==> src/rtl/mux_rr_arbiter_pkg.sv <==
// mux_rr_arbiter_pkg
//   Shared types and helpers for the round-robin mux arbiter.
//   - state_t   : arbiter FSM encoding (IDLE / OWNED)
//   - N_REQ     : number of requesters sharing the mux
//   - pick_t    : result of a rotate-priority search (found flag + index)
//   - first_from: first set bit of a vector, searching upward from a start index with wrap
//   - onehot4   : 2-bit index to 4-bit one-hot
package mux_rr_arbiter_pkg;

  localparam int N_REQ = 4;

  typedef enum logic {
    IDLE  = 1'b0,
    OWNED = 1'b1
  } state_t;

  typedef struct packed {
    logic       found;
    logic [1:0] idx;
  } pick_t;

  // Walking the offsets from highest to lowest lets the closest hit to
  // start overwrite any farther one, so no priority flag is needed.
  function automatic pick_t first_from(input logic [N_REQ-1:0] vec,
                                       input logic [1:0]       start);
    pick_t      r;
    logic [1:0] k;
    r = '0;
    for (int i = N_REQ - 1; i >= 0; i--) begin
      k = start + 2'(i);
      if (vec[k]) begin
        r.found = 1'b1;
        r.idx   = k;
      end
    end
    return r;
  endfunction

  function automatic logic [N_REQ-1:0] onehot4(input logic [1:0] idx);
    return 4'b0001 << idx;
  endfunction

endpackage

==> src/rtl/mux_rr_arbiter_if.sv <==
// mux_rr_arbiter_if
//   Request/grant bundle between the requesters and the arbiter.
//   req[3:0]   requester -> arbiter, level request
//   done[3:0]  requester -> arbiter, release strobe (owner's bit only)
//   grant[3:0] arbiter -> requesters, one-hot grant, zero when idle
//   sel[1:0]   arbiter -> mux select, index of the owner
//   busy       arbiter -> requesters, any grant active
//   preempt    arbiter -> requesters, one-cycle forced-rotation pulse
//   modport master: requester side; modport slave: arbiter side.
interface mux_rr_arbiter_if;
  import mux_rr_arbiter_pkg::*;

  logic [N_REQ-1:0] req;
  logic [N_REQ-1:0] done;
  logic [N_REQ-1:0] grant;
  logic [1:0]       sel;
  logic             busy;
  logic             preempt;

  modport master (
    output req, done,
    input  grant, sel, busy, preempt
  );

  modport slave (
    input  req, done,
    output grant, sel, busy, preempt
  );

endinterface

==> src/rtl/mux_rr_arbiter_rr_pick4.sv <==
// rr_pick4
//   Combinational rotate-priority encoder over four candidates.
//   vec[3:0]  candidate bits (already masked by the caller)
//   start[1:0] index searched first; search proceeds upward with wrap
//   idx[1:0]  index of the winner (meaningless when valid=0)
//   valid     at least one candidate bit set
module rr_pick4
  import mux_rr_arbiter_pkg::*;
(
  input  logic [N_REQ-1:0] vec,
  input  logic [1:0]       start,
  output logic [1:0]       idx,
  output logic             valid
);

  pick_t pick;

  assign pick  = first_from(vec, start);
  assign idx   = pick.idx;
  assign valid = pick.found;

endmodule

==> src/rtl/mux_rr_arbiter.sv <==
// mux_rr_arbiter
//   Round-robin arbiter sharing one 4:1 single-bit mux among four requesters.
//   The owner keeps the mux until it drops req or pulses done; with
//   MAX_HOLD != 0 an owner is rotated out after MAX_HOLD cycles if someone
//   else is waiting. All outputs are registered.
//   clk    system clock, rising edge
//   rst_n  asynchronous active-low reset
//   bus    mux_rr_arbiter_if.slave (req, done in; grant, sel, busy, preempt out)
//
//   state | meaning
//   IDLE  | no owner; grant=0, busy=0, sel keeps previous owner
//   OWNED | sel names the owner; grant one-hot, busy=1
module mux_rr_arbiter
  import mux_rr_arbiter_pkg::*;
#(
  parameter int MAX_HOLD = 8,
  parameter int CNT_W    = 4
) (
  input  logic              clk,
  input  logic              rst_n,
  mux_rr_arbiter_if.slave   bus
);

  localparam logic [CNT_W-1:0] HOLD_TOP =
    (MAX_HOLD == 0) ? '0 : CNT_W'(MAX_HOLD - 1);

  state_t           state;
  logic [1:0]       last;
  logic [CNT_W-1:0] hold_cnt;
  logic [N_REQ-1:0] grant_q;
  logic [1:0]       sel_q;
  logic             busy_q;
  logic             preempt_q;

  logic [N_REQ-1:0] others;
  logic             limit_hit;
  logic             preempt_cond;
  logic             release_now;
  logic [N_REQ-1:0] pick_vec;
  logic [1:0]       pick_start;
  logic [1:0]       pick_idx;
  logic             pick_valid;

  // In OWNED, sel_q is the owner index.
  assign others       = bus.req & ~onehot4(sel_q);
  assign limit_hit    = (MAX_HOLD != 0) && (hold_cnt == HOLD_TOP);
  assign preempt_cond = limit_hit && (others != '0);
  assign release_now  = !bus.req[sel_q] || bus.done[sel_q] || preempt_cond;

  // One encoder serves both the idle pick and the hand-off pick; on a
  // hand-off the owner's own bit is masked so it cannot win itself back.
  assign pick_vec   = (state == IDLE) ? bus.req : others;
  assign pick_start = (state == IDLE) ? last + 2'd1 : sel_q + 2'd1;

  rr_pick4 u_pick (
    .vec   (pick_vec),
    .start (pick_start),
    .idx   (pick_idx),
    .valid (pick_valid)
  );

  always_ff @(posedge clk or negedge rst_n) begin
    if (!rst_n) begin
      state     <= IDLE;
      last      <= 2'd3;
      hold_cnt  <= '0;
      grant_q   <= '0;
      sel_q     <= 2'd0;
      busy_q    <= 1'b0;
      preempt_q <= 1'b0;
    end else begin
      preempt_q <= 1'b0;
      case (state)
        IDLE: begin
          if (pick_valid) begin
            grant_q  <= onehot4(pick_idx);
            sel_q    <= pick_idx;
            last     <= pick_idx;
            busy_q   <= 1'b1;
            hold_cnt <= '0;
            state    <= OWNED;
          end
        end
        OWNED: begin
          if (release_now) begin
            // Only a pure hold-limit release counts as preemption.
            preempt_q <= bus.req[sel_q] && !bus.done[sel_q] && preempt_cond;
            hold_cnt  <= '0;
            if (pick_valid) begin
              grant_q <= onehot4(pick_idx);
              sel_q   <= pick_idx;
              last    <= pick_idx;
            end else begin
              grant_q <= '0;
              busy_q  <= 1'b0;
              state   <= IDLE;
            end
          end else if ((MAX_HOLD != 0) && (hold_cnt != HOLD_TOP)) begin
            hold_cnt <= hold_cnt + 1'b1;
          end
        end
        default: state <= IDLE;
      endcase
    end
  end

  assign bus.grant   = grant_q;
  assign bus.sel     = sel_q;
  assign bus.busy    = busy_q;
  assign bus.preempt = preempt_q;

endmodule

==> src/flat_wrapper.sv <==
// flat-port wrapper written by rule: the top's interface ports become plain ports
module mux_rr_arbiter_flat import mux_rr_arbiter_pkg::*;
#(
  parameter int MAX_HOLD = 8,
  parameter int CNT_W    = 4
)
  (clk, rst_n, bus_req, bus_done, bus_grant, bus_sel, bus_busy, bus_preempt);
  mux_rr_arbiter_if bus_i ();
  input  logic clk;
  input  logic rst_n;
  input wire logic [$bits(bus_i.req)-1:0] bus_req;
  input wire logic [$bits(bus_i.done)-1:0] bus_done;
  output wire logic [$bits(bus_i.grant)-1:0] bus_grant;
  output wire logic [$bits(bus_i.sel)-1:0] bus_sel;
  output wire logic [$bits(bus_i.busy)-1:0] bus_busy;
  output wire logic [$bits(bus_i.preempt)-1:0] bus_preempt;
  assign bus_i.req = bus_req;
  assign bus_i.done = bus_done;
  assign bus_grant = bus_i.grant;
  assign bus_sel = bus_i.sel;
  assign bus_busy = bus_i.busy;
  assign bus_preempt = bus_i.preempt;
  mux_rr_arbiter #(.MAX_HOLD(MAX_HOLD), .CNT_W(CNT_W)) u_core (.clk(clk), .rst_n(rst_n), .bus(bus_i));
endmodule
==> config.mk <==
export PLATFORM = asap7
export DESIGN_NAME = mux_rr_arbiter_flat
export DESIGN_NICKNAME = d
export VERILOG_FILES = /design/src/rtl/mux_rr_arbiter_pkg.sv /design/src/rtl/mux_rr_arbiter_if.sv /design/src/rtl/mux_rr_arbiter_rr_pick4.sv /design/src/rtl/mux_rr_arbiter.sv /design/src/flat_wrapper.sv
export SDC_FILE = /design/constraint.sdc
export NUM_CORES = 1
export LEC_CHECK = 0
export BUFFER_PORTS_ARGS = -buffer_cell BUFx2_ASAP7_75t_R
export CAP_MARGIN = 40
export CELL_PAD_IN_SITES_DETAIL_PLACEMENT = 0
export CELL_PAD_IN_SITES_GLOBAL_PLACEMENT = 1
export CORE_MARGIN = 3
export CORE_UTILIZATION = 49
export CORNER = BC
export CTS_CLUSTER_SIZE = 12
export DETAILED_ROUTE_END_ITERATION = 16
export PLACE_DENSITY = 0.95
export SLEW_MARGIN = 40
export SYNTH_ARGS = -nofsm -noshare
export SYNTH_HDL_FRONTEND = slang
export SYNTH_SLANG_ARGS = --single-unit
==> constraint.sdc <==
# times in ps, capacitances in fF
create_clock -name clk -period 406 [get_ports clk]
set_clock_uncertainty 20 [all_clocks]
set_input_delay 60.9 -clock clk [delete_from_list [all_inputs] [get_ports clk]]
set_output_delay 60.9 -clock clk [all_outputs]
set_load 2 [all_outputs]
**Yosys cells after proc, flatten, opt, wreduce, memory -nomap -nowiden**

Index checks and enable logic that the tools add are counted.

- Register bits after elaboration: 15
- Output and inout bits: 8

- Add/sub/neg operators: 6
- Order comparisons: 5
- Eq/ne operators: 6
- Shifts and indexed selects: 2
- Multiplexer cells: 41
- Bitwise gates (word level): 3
- Reduce and logical (&&, ||, !) cells: 11

Operators with widths:

| operator | count |
|---|---|
| $mux W4 | 7 |
| $pmux W4 S2 | 2 |
| $lt A2 B3 Y1 const B | 5 |
| $mux W1 | 13 |
| $bmux W1 S2 | 6 |
| $mux W3 | 4 |
| $mux W2 | 5 |
| $pmux W2 S2 | 2 |
| $shl A1 B2 Y4 const A | 2 |
| $add A2 B1 Y2 const B | 3 |
| $ne A2 B2 Y1 const B | 3 |
| $add A2 B2 Y2 const B | 2 |
| $add A4 B1 Y4 const B | 1 |
| $and A4 B4 Y4 | 1 |
| $eq A4 B3 Y1 const B | 1 |
| $ne A4 B3 Y1 const B | 1 |
| $not A4 Y4 | 1 |
| $pmux W1 S2 | 2 |
| $reduce_and A2 Y1 | 2 |
| $reduce_bool A4 Y1 | 1 |
| $logic_and A1 B1 Y1 | 3 |
| $ne A3 B3 Y1 const B | 1 |
| $reduce_and A3 Y1 | 1 |
| $logic_not A1 Y1 | 2 |
| other kinds (2) | 3 |

**Depth between registers and ports, before layout**

Gate-level depths: netlist (run 1).

- Word-level depth: 14
- Depth in mapped cells: 9
- Depth with buffers taken out: 6

**Hierarchy**

Synthesis (run 1) repeated with hierarchy kept, for this count alone.

- Cells, all modules: 113
- Area, all modules: 14.697 µm²

By module, submodules not included:

| module | instances | cells an instance | area each (µm²) | seq. area each (µm²) |
|---|---|---|---|---|
| mux_rr_arbiter | 1 | 99 | 13.428 | 5.686 |
| rr_pick4 | 1 | 14 | 1.268 | 0.000 |

**Worst setup path after synthesis (run 1)**

No wires, ideal clock.

- Path kind: input-to-reg
- Start point: input bus_req[3]
- End point: register u_core.grant_q[1], in the netlist u_core.bus.grant[1]
- Data arrival time: 204.1 ps
- Required time: 371.3 ps
- Path slack: 167.2 ps
- Stages on the path: 7
- Cells stage by stage: BUFx3 -> OR5x1 -> AND4x2 -> AO22x1 -> BUFx3 -> AND3x1 -> AO22x2

- Word-level cells in the longest chain between the ends: 12
- Elaborated cells on any way between the ends: 29
- Classes of those cells: eq/ne (2); shift (1); mux (19); bitwise (1); reduce/logical (6)

Ends and longest elaborated chain:

| item | RTL line | RTL |
|---|---|---|
| start, declared | flat_wrapper.sv:11 | `input wire logic [$bits(bus_i.req)-1:0] bus_req;` |
| $and A4 B4 Y4 | mux_rr_arbiter.sv:45 | `assign others = bus.req & ~onehot4(sel_q);` |
| $mux W4 | mux_rr_arbiter.sv:52 | `assign pick_vec = (state == IDLE) ? bus.req : others;` |
| $bmux W1 S2 | mux_rr_arbiter_pkg.sv:31 | `if (vec[k]) begin` |
| $mux W1 (not written as such) | mux_rr_arbiter_pkg.sv:31 |  |
| $mux W3 (4 in series) | mux_rr_arbiter_pkg.sv:31 |  |
| $shl A1 B2 Y4 | mux_rr_arbiter_pkg.sv:40 | `return 4'b0001 << idx;` |
| $mux W4 | mux_rr_arbiter.sv:89 | `if (pick_valid) begin` |
| $mux W4 | mux_rr_arbiter.sv:85 | `if (release_now) begin` |
| $pmux W4 S2 | mux_rr_arbiter.sv:73 | `case (state)` |
| end signal, assigned | mux_rr_arbiter.sv:76 | `grant_q <= onehot4(pick_idx);` |
| end signal, assigned | mux_rr_arbiter.sv:90 | `grant_q <= onehot4(pick_idx);` |
| end, declared | mux_rr_arbiter.sv:30 | `logic [N_REQ-1:0] grant_q;` |

Parallel ways exist; a longest one is shown, timed or not. The select of a mux whose other input is x is not followed.
A chain may end at the register's enable or synchronous reset.

**Final worst setup path (run 1)**

- Start point: register u_core.state
- End point: register u_core.grant_q[0], in the netlist u_core.bus.grant[0]

- Word-level cells in the longest chain between the ends: 12
- Elaborated cells on any way between the ends: 26
- Classes of those cells: add/sub (3); eq/ne (2); shift (1); mux (18); bitwise (1); reduce/logical (1)

Ends and longest elaborated chain:

| item | RTL line | RTL |
|---|---|---|
| start, declared | mux_rr_arbiter.sv:27 | `state_t state;` |
| start signal, assigned | mux_rr_arbiter.sv:64 | `state <= IDLE;` |
| start signal, assigned | mux_rr_arbiter.sv:81 | `state <= OWNED;` |
| start signal, assigned | mux_rr_arbiter.sv:96 | `state <= IDLE;` |
| $mux W2 | mux_rr_arbiter.sv:53 | `assign pick_start = (state == IDLE) ? last + 2'd1 : sel_q + 2'd1;` |
| $add A2 B2 Y2 | mux_rr_arbiter_pkg.sv:30 | `k = start + 2'(i);` |
| $bmux W1 S2 | mux_rr_arbiter_pkg.sv:31 |  |
| $mux W1 (not written as such) | mux_rr_arbiter_pkg.sv:31 |  |
| $mux W3 (4 in series) | mux_rr_arbiter_pkg.sv:31 |  |
| $shl A1 B2 Y4 | mux_rr_arbiter_pkg.sv:40 |  |
| $mux W4 | mux_rr_arbiter.sv:89 |  |
| $mux W4 | mux_rr_arbiter.sv:85 |  |
| $pmux W4 S2 | mux_rr_arbiter.sv:73 |  |

Parallel ways exist; a longest one is shown, timed or not. The select of a mux whose other input is x is not followed.

==> results of run 1 <==
cell type report:
cell class | count | area share
clock buffers | 4 | 0.0224
multi-input cells | 94 | 0.504
flip-flops and latches | 15 | 0.281
well taps | 42 | 0.0606
inverters | 16 | 0.0382
repair buffers | 17 | 0.0613
tie cells | 15 | 0.0325
flip-flops by register name (all words and copies together), names as in the netlist:
name                flops
u_core.last             2
u_core.hold_cnt         4
u_core.bus.busy         1
u_core.state            1
u_core.bus.preempt      1
u_core.bus.grant        4
u_core.bus.sel          2
layout by cell type, fill, tap and decap left out, types with 2 or more instances in the layout:
| cell | instances |
|---|---|
| AND2x2 | 7 |
| AND3x1 | 2 |
| AND4x1 | 2 |
| AO21x1 | 13 |
| AO21x2 | 2 |
| AO22x1 | 3 |
| AOI21x1 | 6 |
| AOI22x1 | 2 |
| BUFx2 | 20 |
| DFFASRHQNx1 | 15 |
| INVx1 | 14 |
| NAND2x1 | 6 |
| NAND2x2 | 2 |
| NOR2x1 | 5 |
| OA211x2 | 3 |
| OA21x2 | 9 |
| OAI21x1 | 5 |
| OAI22x1 | 2 |
| OR2x2 | 2 |
| OR3x1 | 9 |
| OR5x1 | 2 |
| TIEHIx1 | 15 |
cells by family after synthesis:
group	after synthesis	synth area share
other	1	0.00244
buffers and inverters	24	0.112
DFF	15	0.318
and+or+nand+nor	41	0.218
AOI/OAI and AO/OA	53	0.350
through the flow:
step                power (mW)  hold WS [ps]  utilization  setup WS [ps]
floorplan                0.353          15.1            -            167
global placement         0.360          18.4        0.581            123
detailed placement       0.363          18.8        0.581            116
CTS                      0.408          11.2        0.595            112
global route             0.422          8.33        0.595            101
finish                   0.406          10.4        0.595            111
metal layers:
layer  vias to the layer above  track usage
M1                         515            -
M2                         696       0.0602
M3                          75       0.0586
M4                           7       0.0229
M5                           0      0.00521
M6                           0            0
M7                           -            0
path summary, 6_finish.rpt:
kind | startpoint | to | cells after the start | slack, ps
setup / recovery | u_core.state | u_core.bus.grant[0] | 6 | 111
min in group clk | u_core.bus.grant[3] | u_core.bus.grant[3] | 1 | 18
setup reg to reg | u_core.state | u_core.bus.grant[0] | 6 | 111
hold reg to reg | u_core.bus.grant[3] | u_core.bus.grant[3] | 1 | 18
hold / removal | rst_n | u_core.bus.grant[2] | 1 | 10
max in group asynchronous | rst_n | u_core.last[1] | 1 | 325
critical path, cell delays in order (launching register included):
cell and delay (ps):
DFFASRHQNx1 82, INVx1 40, NAND2x1 15, AO21x1 22, AO22x1 48, AND2x2 28, AO32x2 21
report_power, final:
group / leakage (nW) / switching, mW / internal [mW] / total, mW
Sequential: 1.66 / 0.0325 / 0.0758 / 0.108
Clock: 0.359 / 0.0186 / 0.0265 / 0.0452
Combinational: 7.76 / 0.129 / 0.123 / 0.253
==> results.py, run 1 <==
metrics = {
    "run_status": {
        "status": "completed",
    },
    "timing": {
        "finalSetupViolCount": 0,
        "fmax_mhz": 3390,
        "finalCritPeriodShare": 0.727,
        "hold_viol_final": 0,
        "fin_crit_ps": 295,
        "drv_slew": 0,
        "setup_tns_ps": 0,
        "rsz0062_at_grt": "no",
        "slew_headroom": 0.705,
        "tightest_slew_ps": 94.4,
    },
    "critical_path": {
        "critPathRequiredTime_ps": 405,
        "worst_setup_path_start_kind": "register",
        "cp.arrival_ps": 294,
        "endpoint_kind": "register",
        "worstSetupPathType": "reg -> reg",
        "crit_path_max_fanout": 15,
    },
    "place": {
        "routabilityCongestion": 0.491,
        "dp_hpwl_um": 291,
        "dp.cells": 199,
        "placed_area_um2": 19.8,
        "portBuffers": 17,
    },
    "drt": {
        "wl_per_cell_um": 1.75,
        "drt_first_pass_iters": 2,
        "wl_m2_um": 122,
        "drt_iter0_drc": 28,
        "detail-route-antenna-nets": 0,
        "route.top_layer_used": "M5",
        "vias": 1293,
        "avgViaCountPerCell": 6.37,
        "route.m3.wl_um": 175,
        "remaining_drc_errors": 0,
        "wirelength_um": 356,
        "wl_m4_um": 51,
    },
    "grt": {
        "gr-total-overflow": 0,
        "grt_max_degree": 16,
        "grt_use_total": 0.0302,
        "grt_pass1_vias": 1213,
        "grt_pass1_wl_um": 589,
    },
    "finish": {
        "fillers": 183,
        "n_antenna_cell": 0,
        "final_area_um2": 20.2,
        "syn_to_final_growth_pct": 12.9,
        "seq_area_um2": 5.69,
        "multi_input_area_um2": 10.2,
        "drive_gt1_frac": 0.348,
        "fin_nets": 172,
        "final_cell_count_no_fill": 203,
    },
    "die": {
        "start_util": 0.527,
        "core_um2": 34.0,
        "rows": 21,
        "die_h_um": 12.0,
        "die_w_um": 12.0,
        "num_io_pins": 18,
        "die_area_um2": 145,
    },
    "flow_run": {
        "max_cap_violations": 0,
    },
    "clock_network": {
        "clkTransAtPathRegs_ps": 21,
        "hold_buffers": 0,
        "numCtsBuffers": 3,
        "cts_resized": 0,
        "cts.sinks": 15,
        "insertion_delay_ps": 32,
        "cts_tree": "done",
        "postCtsSetupBuffers": 0,
        "htreeDepth": 1,
        "root_buffer": "BUFx2",
        "cts_buffer_depth": 2,
    },
    "power": {
        "p_leak_nw": 9.78,
        "powerDensity_nw_per_um2": 20100,
        "peakVddDrop_uv": 4380,
    },
    "logic_synthesis": {
        "yosysMostFrequentCell": "DFFASRHQNx1",
        "synth_common_cells": "DFFASRHQNx1 (15), INVx1 (14), AO21x1 (13), OA21x2 (9), OR3x1 (9)",
        "synth_area_per_cell_um2": 0.134,
        "synth_cells": 134,
        "synth_area_um2": 17.9,
        "synth_ff_type": "DFFASRHQNx1",
        "async_flop_share": 1.00,
        "seq_area_frac_synth": 0.318,
        "yosys_warnings": 1,
        "yosysUniqueCellTypes": 38,
        "yosysTopAreaCell": "DFFASRHQNx1",
        "yosys-top-cells-area": "DFFASRHQNx1 (32%), AO21x1 (6.4%), OA21x2 (5.1%)",
        "synth.top_cell.area_share": 0.318,
        "ys_ff_latch": 15,
    },
    "hold_path": {
        "min_path_type": "in -> async",
    },
}
Note: power is estimated with default switching activity, not from simulation.
==> run 2: changes to the inputs <==
--- a/config.mk
+++ b/config.mk
@@ -10,11 +10,11 @@
 export CELL_PAD_IN_SITES_DETAIL_PLACEMENT = 0
 export CELL_PAD_IN_SITES_GLOBAL_PLACEMENT = 1
 export CORE_MARGIN = 3
-export CORE_UTILIZATION = 49
+export CORE_UTILIZATION = 41
 export CORNER = BC
 export CTS_CLUSTER_SIZE = 12
 export DETAILED_ROUTE_END_ITERATION = 16
-export PLACE_DENSITY = 0.95
+export PLACE_DENSITY = 0.87
 export SLEW_MARGIN = 40
 export SYNTH_ARGS = -nofsm -noshare
 export SYNTH_HDL_FRONTEND = slang
==> constraint.sdc (replaced) <==
# times in ps, capacitances in fF
create_clock -name clk -period 270 [get_ports clk]
set_clock_uncertainty 20 [all_clocks]
set_input_delay 40.5 -clock clk [delete_from_list [all_inputs] [get_ports clk]]
set_output_delay 40.5 -clock clk [all_outputs]
set_load 2 [all_outputs]
==> run 2 against run 1 <==
  * Maximum frequency up 17%
  * Via count grew 1.9%
  * Flip-flop and latch count unchanged
  * Utilization shrank 8.8 points
  * Largest cell class unchanged
  * Largest power group unchanged
  * Highest routed layer unchanged
==> results.py, run 2 (synthesis gave the netlist of run 1 again) <==
metrics = {
    "run_status": {
        "status": "completed",
    },
    "timing": {
        "finalCritPeriodShare": 0.933,
        "rsz0062_at_grt": "no",
        "slew_headroom": 0.802,
        "drv_slew": 0,
        "hold_viol_final": 0,
        "tightest_slew_ps": 63.3,
        "fmax_mhz": 3970,
        "setup_tns_ps": 0,
        "finalSetupViolCount": 0,
        "fin_crit_ps": 252,
    },
    "drt": {
        "wirelength_um": 370,
        "avgViaCountPerCell": 6.25,
        "detail-route-antenna-nets": 0,
        "drt_iter0_drc": 40,
        "remaining_drc_errors": 0,
        "vias": 1318,
        "wl_per_cell_um": 1.75,
        "drt_first_pass_iters": 2,
    },
    "power": {
        "powerDensity_nw_per_um2": 29400,
        "clock_power_share": 0.078,
        "power.total_mw": 0.605,
        "peakVddDrop_uv": 6550,
        "p_comb_frac": 0.682,
        "internal_power_mw": 0.329,
        "p_leak_nw": 9.98,
        "p_sw_mw": 0.276,
        "netSwitchingFraction": 0.456,
        "power_frac_seq": 0.240,
    },
    "critical_path": {
        "crit_path_max_fanout": 11,
        "worstSetupPathType": "reg -> reg",
        "endpoint_kind": "register",
        "r2r_cells": 7,
        "rrSetupSlack_ps": 18,
        "reg2reg_to": "u_core.bus.grant[0]",
        "critPathRequiredTime_ps": 271,
        "worst_setup_path_start_kind": "register",
        "crit-reg2reg-launch": "u_core.bus.sel[0]",
        "cp.arrival_ps": 253,
    },
    "hold_path": {
        "min_path_type": "in -> async",
    },
    "die": {
        "die_area_um2": 159,
        "start_util": 0.441,
        "die_h_um": 12.6,
        "num_io_pins": 18,
        "core_um2": 40.6,
        "rows": 23,
        "die_w_um": 12.6,
    },
    "place": {
        "routabilityCongestion": 0.477,
        "dp_hpwl_um": 308,
        "portBuffers": 17,
    },
    "clock_network": {
        "htreeDepth": 1,
        "postCtsSetupBuffers": 0,
        "numCtsBuffers": 3,
        "cts_buffer_depth": 2,
        "insertion_delay_ps": 32,
        "clkTransAtPathRegs_ps": 21,
        "root_buffer": "BUFx2",
        "cts_resized": 0,
        "cts.sinks": 15,
        "cts_tree": "done",
    },
    "finish": {
        "fillers": 238,
        "drive_gt1_frac": 0.364,
        "n_antenna_cell": 0,
        "syn_to_final_growth_pct": 14.8,
        "final_common_cell": "BUFx2",
        "layout_common_cells": "BUFx2 (22), DFFASRHQNx1 (15), TIEHIx1 (15)",
        "multi_input_area_um2": 10.2,
        "fin_nets": 176,
        "seq_area_um2": 5.69,
    },
    "grt": {
        "grt_pass1_vias": 1243,
        "grt_pass1_wl_um": 608,
        "gr-total-overflow": 0,
        "grt_max_degree": 16,
        "grt_use_total": 0.0288,
    },
    "flow_run": {
        "max_cap_violations": 0,
    },
}
run 2: changes by cell type in the layout (fill, tap and decap cells not counted):
cell    delta
BUFx3      +2
BUFx6f     +1
BUFx2      +2
BUFx12     -1
run 2: power by group through the flow:
stage | clock network [mW] | logic, mW | registers (mW)
after global placement | 0 | 0.409 | 0.146
final | 0.0471 | 0.413 | 0.145
after CTS | 0.0481 | 0.415 | 0.145
after detailed placement | 0 | 0.415 | 0.147
after global routing | 0.0505 | 0.431 | 0.147
after floorplan | 0 | 0.393 | 0.138
run 2: area by class of cell:
class,count,area share
well taps,46,0.0652
inverters,16,0.0376
repair buffers,21,0.0794
multi-input cells,94,0.495
clock buffers,4,0.0142
flip-flops and latches,15,0.277
tie cells,15,0.0319
run 2: per-layer routing:
layer / wire [um] / vias to the layer above / track usage
M1: - / 523 / -
M2: 141 / 725 / 0.0603
M3: 171 / 60 / 0.0522
M4: 42 / 10 / 0.0169
M5: 14 / 0 / 0.0117
M6: 0 / 0 / 0
M7: 0 / - / 0
run 2: worst max path at each step:
stage / to / depth (start not counted) / slack [ps] / from
2_1_floorplan: u_core.bus.grant[0] / 7 / 42 / u_core.bus.sel[1]
3_3_place_gp: u_core.bus.grant[0] / 7 / 24 / u_core.bus.sel[0]
3_5_place_dp: u_core.bus.grant[0] / 7 / 20 / u_core.bus.sel[0]
4_1_cts: u_core.bus.grant[0] / 7 / 19 / u_core.bus.sel[0]
5_1_grt: u_core.bus.grant[0] / 7 / 10 / u_core.bus.sel[0]
6_report: u_core.bus.grant[0] / 7 / 18 / u_core.bus.sel[0]
run 2: critical path, stage by stage (launching register included):
cell and delay (ps):
DFFASRHQNx1 68, INVx4 20, OR3x1 24, OA21x2 21, AO22x1 29, BUFx3 23
NAND2x2 11, AO32x2 22
run 2: stage by stage:
step	instance area, um^2	std cells	utilization	hold WS [ps]	worst slack (ps)
final	20.6	211	0.507	2.92	18.1
after global routing	20.6	211	0.507	2.76	10.3
after CTS	20.6	211	0.507	3.27	18.6
after detailed placement	20.2	206	0.498	19.1	20.2
after global placement	20.2	206	0.498	18.5	24.2
after floorplan	18.5	148	-	-5.29	42.1
run 2: what timing repair did:
item | 4_1_cts | 5_1_grt
hold endpoints to repair | 15 | 0
hold buffers | 1 | 0
endpoints found under the setup margin | 0 | 0
==> run 3: changes to the inputs <==
--- a/config.mk
+++ b/config.mk
@@ -12,8 +12,9 @@
 export CORE_MARGIN = 3
 export CORE_UTILIZATION = 41
 export CORNER = BC
-export CTS_CLUSTER_SIZE = 12
+export CTS_CLUSTER_SIZE = 10
 export DETAILED_ROUTE_END_ITERATION = 16
+export MAX_ROUTING_LAYER = M5
 export PLACE_DENSITY = 0.87
 export SLEW_MARGIN = 40
 export SYNTH_ARGS = -nofsm -noshare
==> constraint.sdc (replaced) <==
# times in ps, capacitances in fF
create_clock -name clk -period 220 [get_ports clk]
set_clock_uncertainty 20 [all_clocks]
set_input_delay 33 -clock clk [delete_from_list [all_inputs] [get_ports clk]]
set_output_delay 33 -clock clk [all_outputs]
set_load 2 [all_outputs]
==> run 3 against run 2 <==
  * The run now ends with negative setup slack unresolved
  * Flip-flop and latch count unchanged
  * Via count increased by 8.0%
  * Die area unchanged
==> results.py, run 3 (synthesis gave the netlist of run 1 again) <==
metrics = {
    "critical_path": {
        "critPathRequiredTime_ps": 221,
        "worstSetupStartpoint": "u_core.state",
        "worst_setup_path_start_kind": "register",
        "rrSetupSlack_ps": -7,
        "crit_chain": "BUFx6f -> BUFx6f -> OAI21x1 -> BUFx3 -> AO21x1 -> OAI21x1 -> OR3x2 -> OAI22x1",
        "worstSetupPathType": "reg -> reg",
        "cp.arrival_ps": 228,
        "endpoint_kind": "register",
        "crit_path_max_fanout": 8,
        "crit-reg2reg-launch": "u_core.state",
        "reg2reg_to": "u_core.bus.grant[3]",
        "crit_buf_inv": 3,
        "r2r_cells": 8,
        "cp_top_family": "flip-flops",
        "slowest_delay_ps": 55,
        "critPathSlowestCell": "DFFASRHQNx1",
    },
    "place": {
        "routabilityCongestion": 0.514,
        "place_ws_ps": -5.57,
        "dp.cells": 225,
        "dp_hpwl_um": 326,
        "placed_area_um2": 22.1,
        "portBuffers": 17,
    },
    "drt": {
        "remaining_drc_errors": 0,
        "wl_per_cell_um": 1.66,
        "vias": 1424,
        "detail-route-antenna-nets": 0,
        "avgViaCountPerCell": 6.06,
        "drt_iter0_drc": 40,
        "wirelength_um": 390,
        "wl_m2_um": 138,
        "drt_first_pass_iters": 2,
        "wl_m4_um": 33,
        "route.m3.wl_um": 206,
    },
    "timing": {
        "tightest_slew_ps": 51.1,
        "setup_tns_ps": -46.3,
        "slew_headroom": 0.840,
        "drv_slew": 0,
        "rsz0062_at_grt": "yes",
        "worst_hold_slack_ps": 5.70,
        "finalCritPeriodShare": 1.03,
        "fmax_mhz": 4400,
        "finalSetupViolCount": 8,
        "hold_viol_final": 0,
        "fin_crit_ps": 227,
        "setup_slack_ps": -7.05,
    },
    "clock_network": {
        "cts_buffer_depth": 2,
        "insertion_delay_ps": 33,
        "numCtsBuffers": 3,
        "cts.sinks": 15,
        "cts_tree": "done",
        "clkTransAtPathRegs_ps": 21,
        "htreeDepth": 1,
        "root_buffer": "BUFx2",
    },
    "die": {
        "core_um2": 40.6,
        "start_util": 0.441,
        "die_h_um": 12.6,
        "die_area_um2": 159,
        "num_io_pins": 18,
        "die_w_um": 12.6,
        "rows": 23,
    },
    "grt": {
        "grt_max_degree": 16,
        "grt_pass1_wl_um": 643,
        "grt_pass1_vias": 1359,
        "grt_use_total": 0.0392,
        "gr-total-overflow": 0,
    },
    "hold_path": {
        "min_path_type": "in -> async",
    },
    "finish": {
        "fin_nets": 200,
        "n_antenna_cell": 0,
        "final_common_cell": "BUFx2",
        "final_cell_count_no_fill": 235,
        "drive_gt1_frac": 0.460,
        "final_area_um2": 23.2,
        "syn_to_final_growth_pct": 29.6,
        "layout_common_cells": "BUFx2 (22), BUFx3 (19), DFFASRHQNx1 (15), TIEHIx1 (15), INVx1 (13)",
    },
    "power": {
        "p_leak_nw": 12.7,
        "peakVddDrop_uv": 9910,
        "powerDensity_nw_per_um2": 37900,
    },
    "flow_run": {
        "max_cap_violations": 0,
    },
    "run_status": {
        "violations": "negative setup slack",
        "status": "finished, violations left",
    },
}
[run 3: tightest hold or removal path, cell delays in order]
cell   delay [ps]
BUFx2          10
BUFx2          11
BUFx2          28
[run 3: how the worst max path moves through the flow]
stage | end | cells after the start | slack (ps)
5_1_grt | u_core.bus.grant[2] | 9 | -11
4_1_cts | u_core.bus.grant[2] | 9 | -6
3_3_place_gp | u_core.bus.grant[0] | 6 | -4
6_report | u_core.bus.grant[3] | 8 | -7
3_5_place_dp | u_core.bus.grant[0] | 6 | -6
2_1_floorplan | u_core.bus.grant[0] | 9 | -0.8
[run 3: repair_timing]
| action | CTS | global route |
|---|---|---|
| pin swaps | 11 | 7 |
| endpoints found under the hold margin | 15 | 0 |
| gates resized for setup | 2 | 0 |
| cloned | 1 | 0 |
| setup buffers | 3 | 0 |
| setup endpoints to repair | 12 | 10 |
| hold buffers | 2 | 0 |
[run 3: through the flow]
| step | util | total power [mW] |
|---|---|---|
| after floorplan | - | 0.658 |
| after detailed placement | 0.545 | 0.769 |
| after CTS | 0.572 | 0.883 |
| final | 0.572 | 0.879 |
| after global routing | 0.572 | 0.911 |
| after global placement | 0.545 | 0.761 |
[run 3: final cells by class]
class | count | area [um^2]
flip-flops and latches | 15 | 5.69
inverters | 16 | 0.787
fillers | 231 | 17.4
clock buffers | 4 | 0.452
well taps | 46 | 1.34
tie cells | 15 | 0.656
repair buffers | 44 | 3.92
multi-input cells | 95 | 10.4
[run 3: layer usage]
metal / global-route usage / share of wire / up-vias
M2: 0.0588 / 0.35 / 782
M5: 0.00698 / 0.031 / 0
M1: - / - / 574
M4: 0.0154 / 0.085 / 13
M6: - / 0 / 0
M3: 0.0641 / 0.53 / 55
M7: - / 0 / -
[run 3: power by group]
| part | switching, mW | total (mW) | internal (mW) |
|---|---|---|---|
| clock | 0.0339 | 0.0828 | 0.0490 |
| sequential | 0.0293 | 0.169 | 0.140 |
| combinational | 0.299 | 0.627 | 0.328 |
| total | 0.362 | 0.879 | 0.516 |
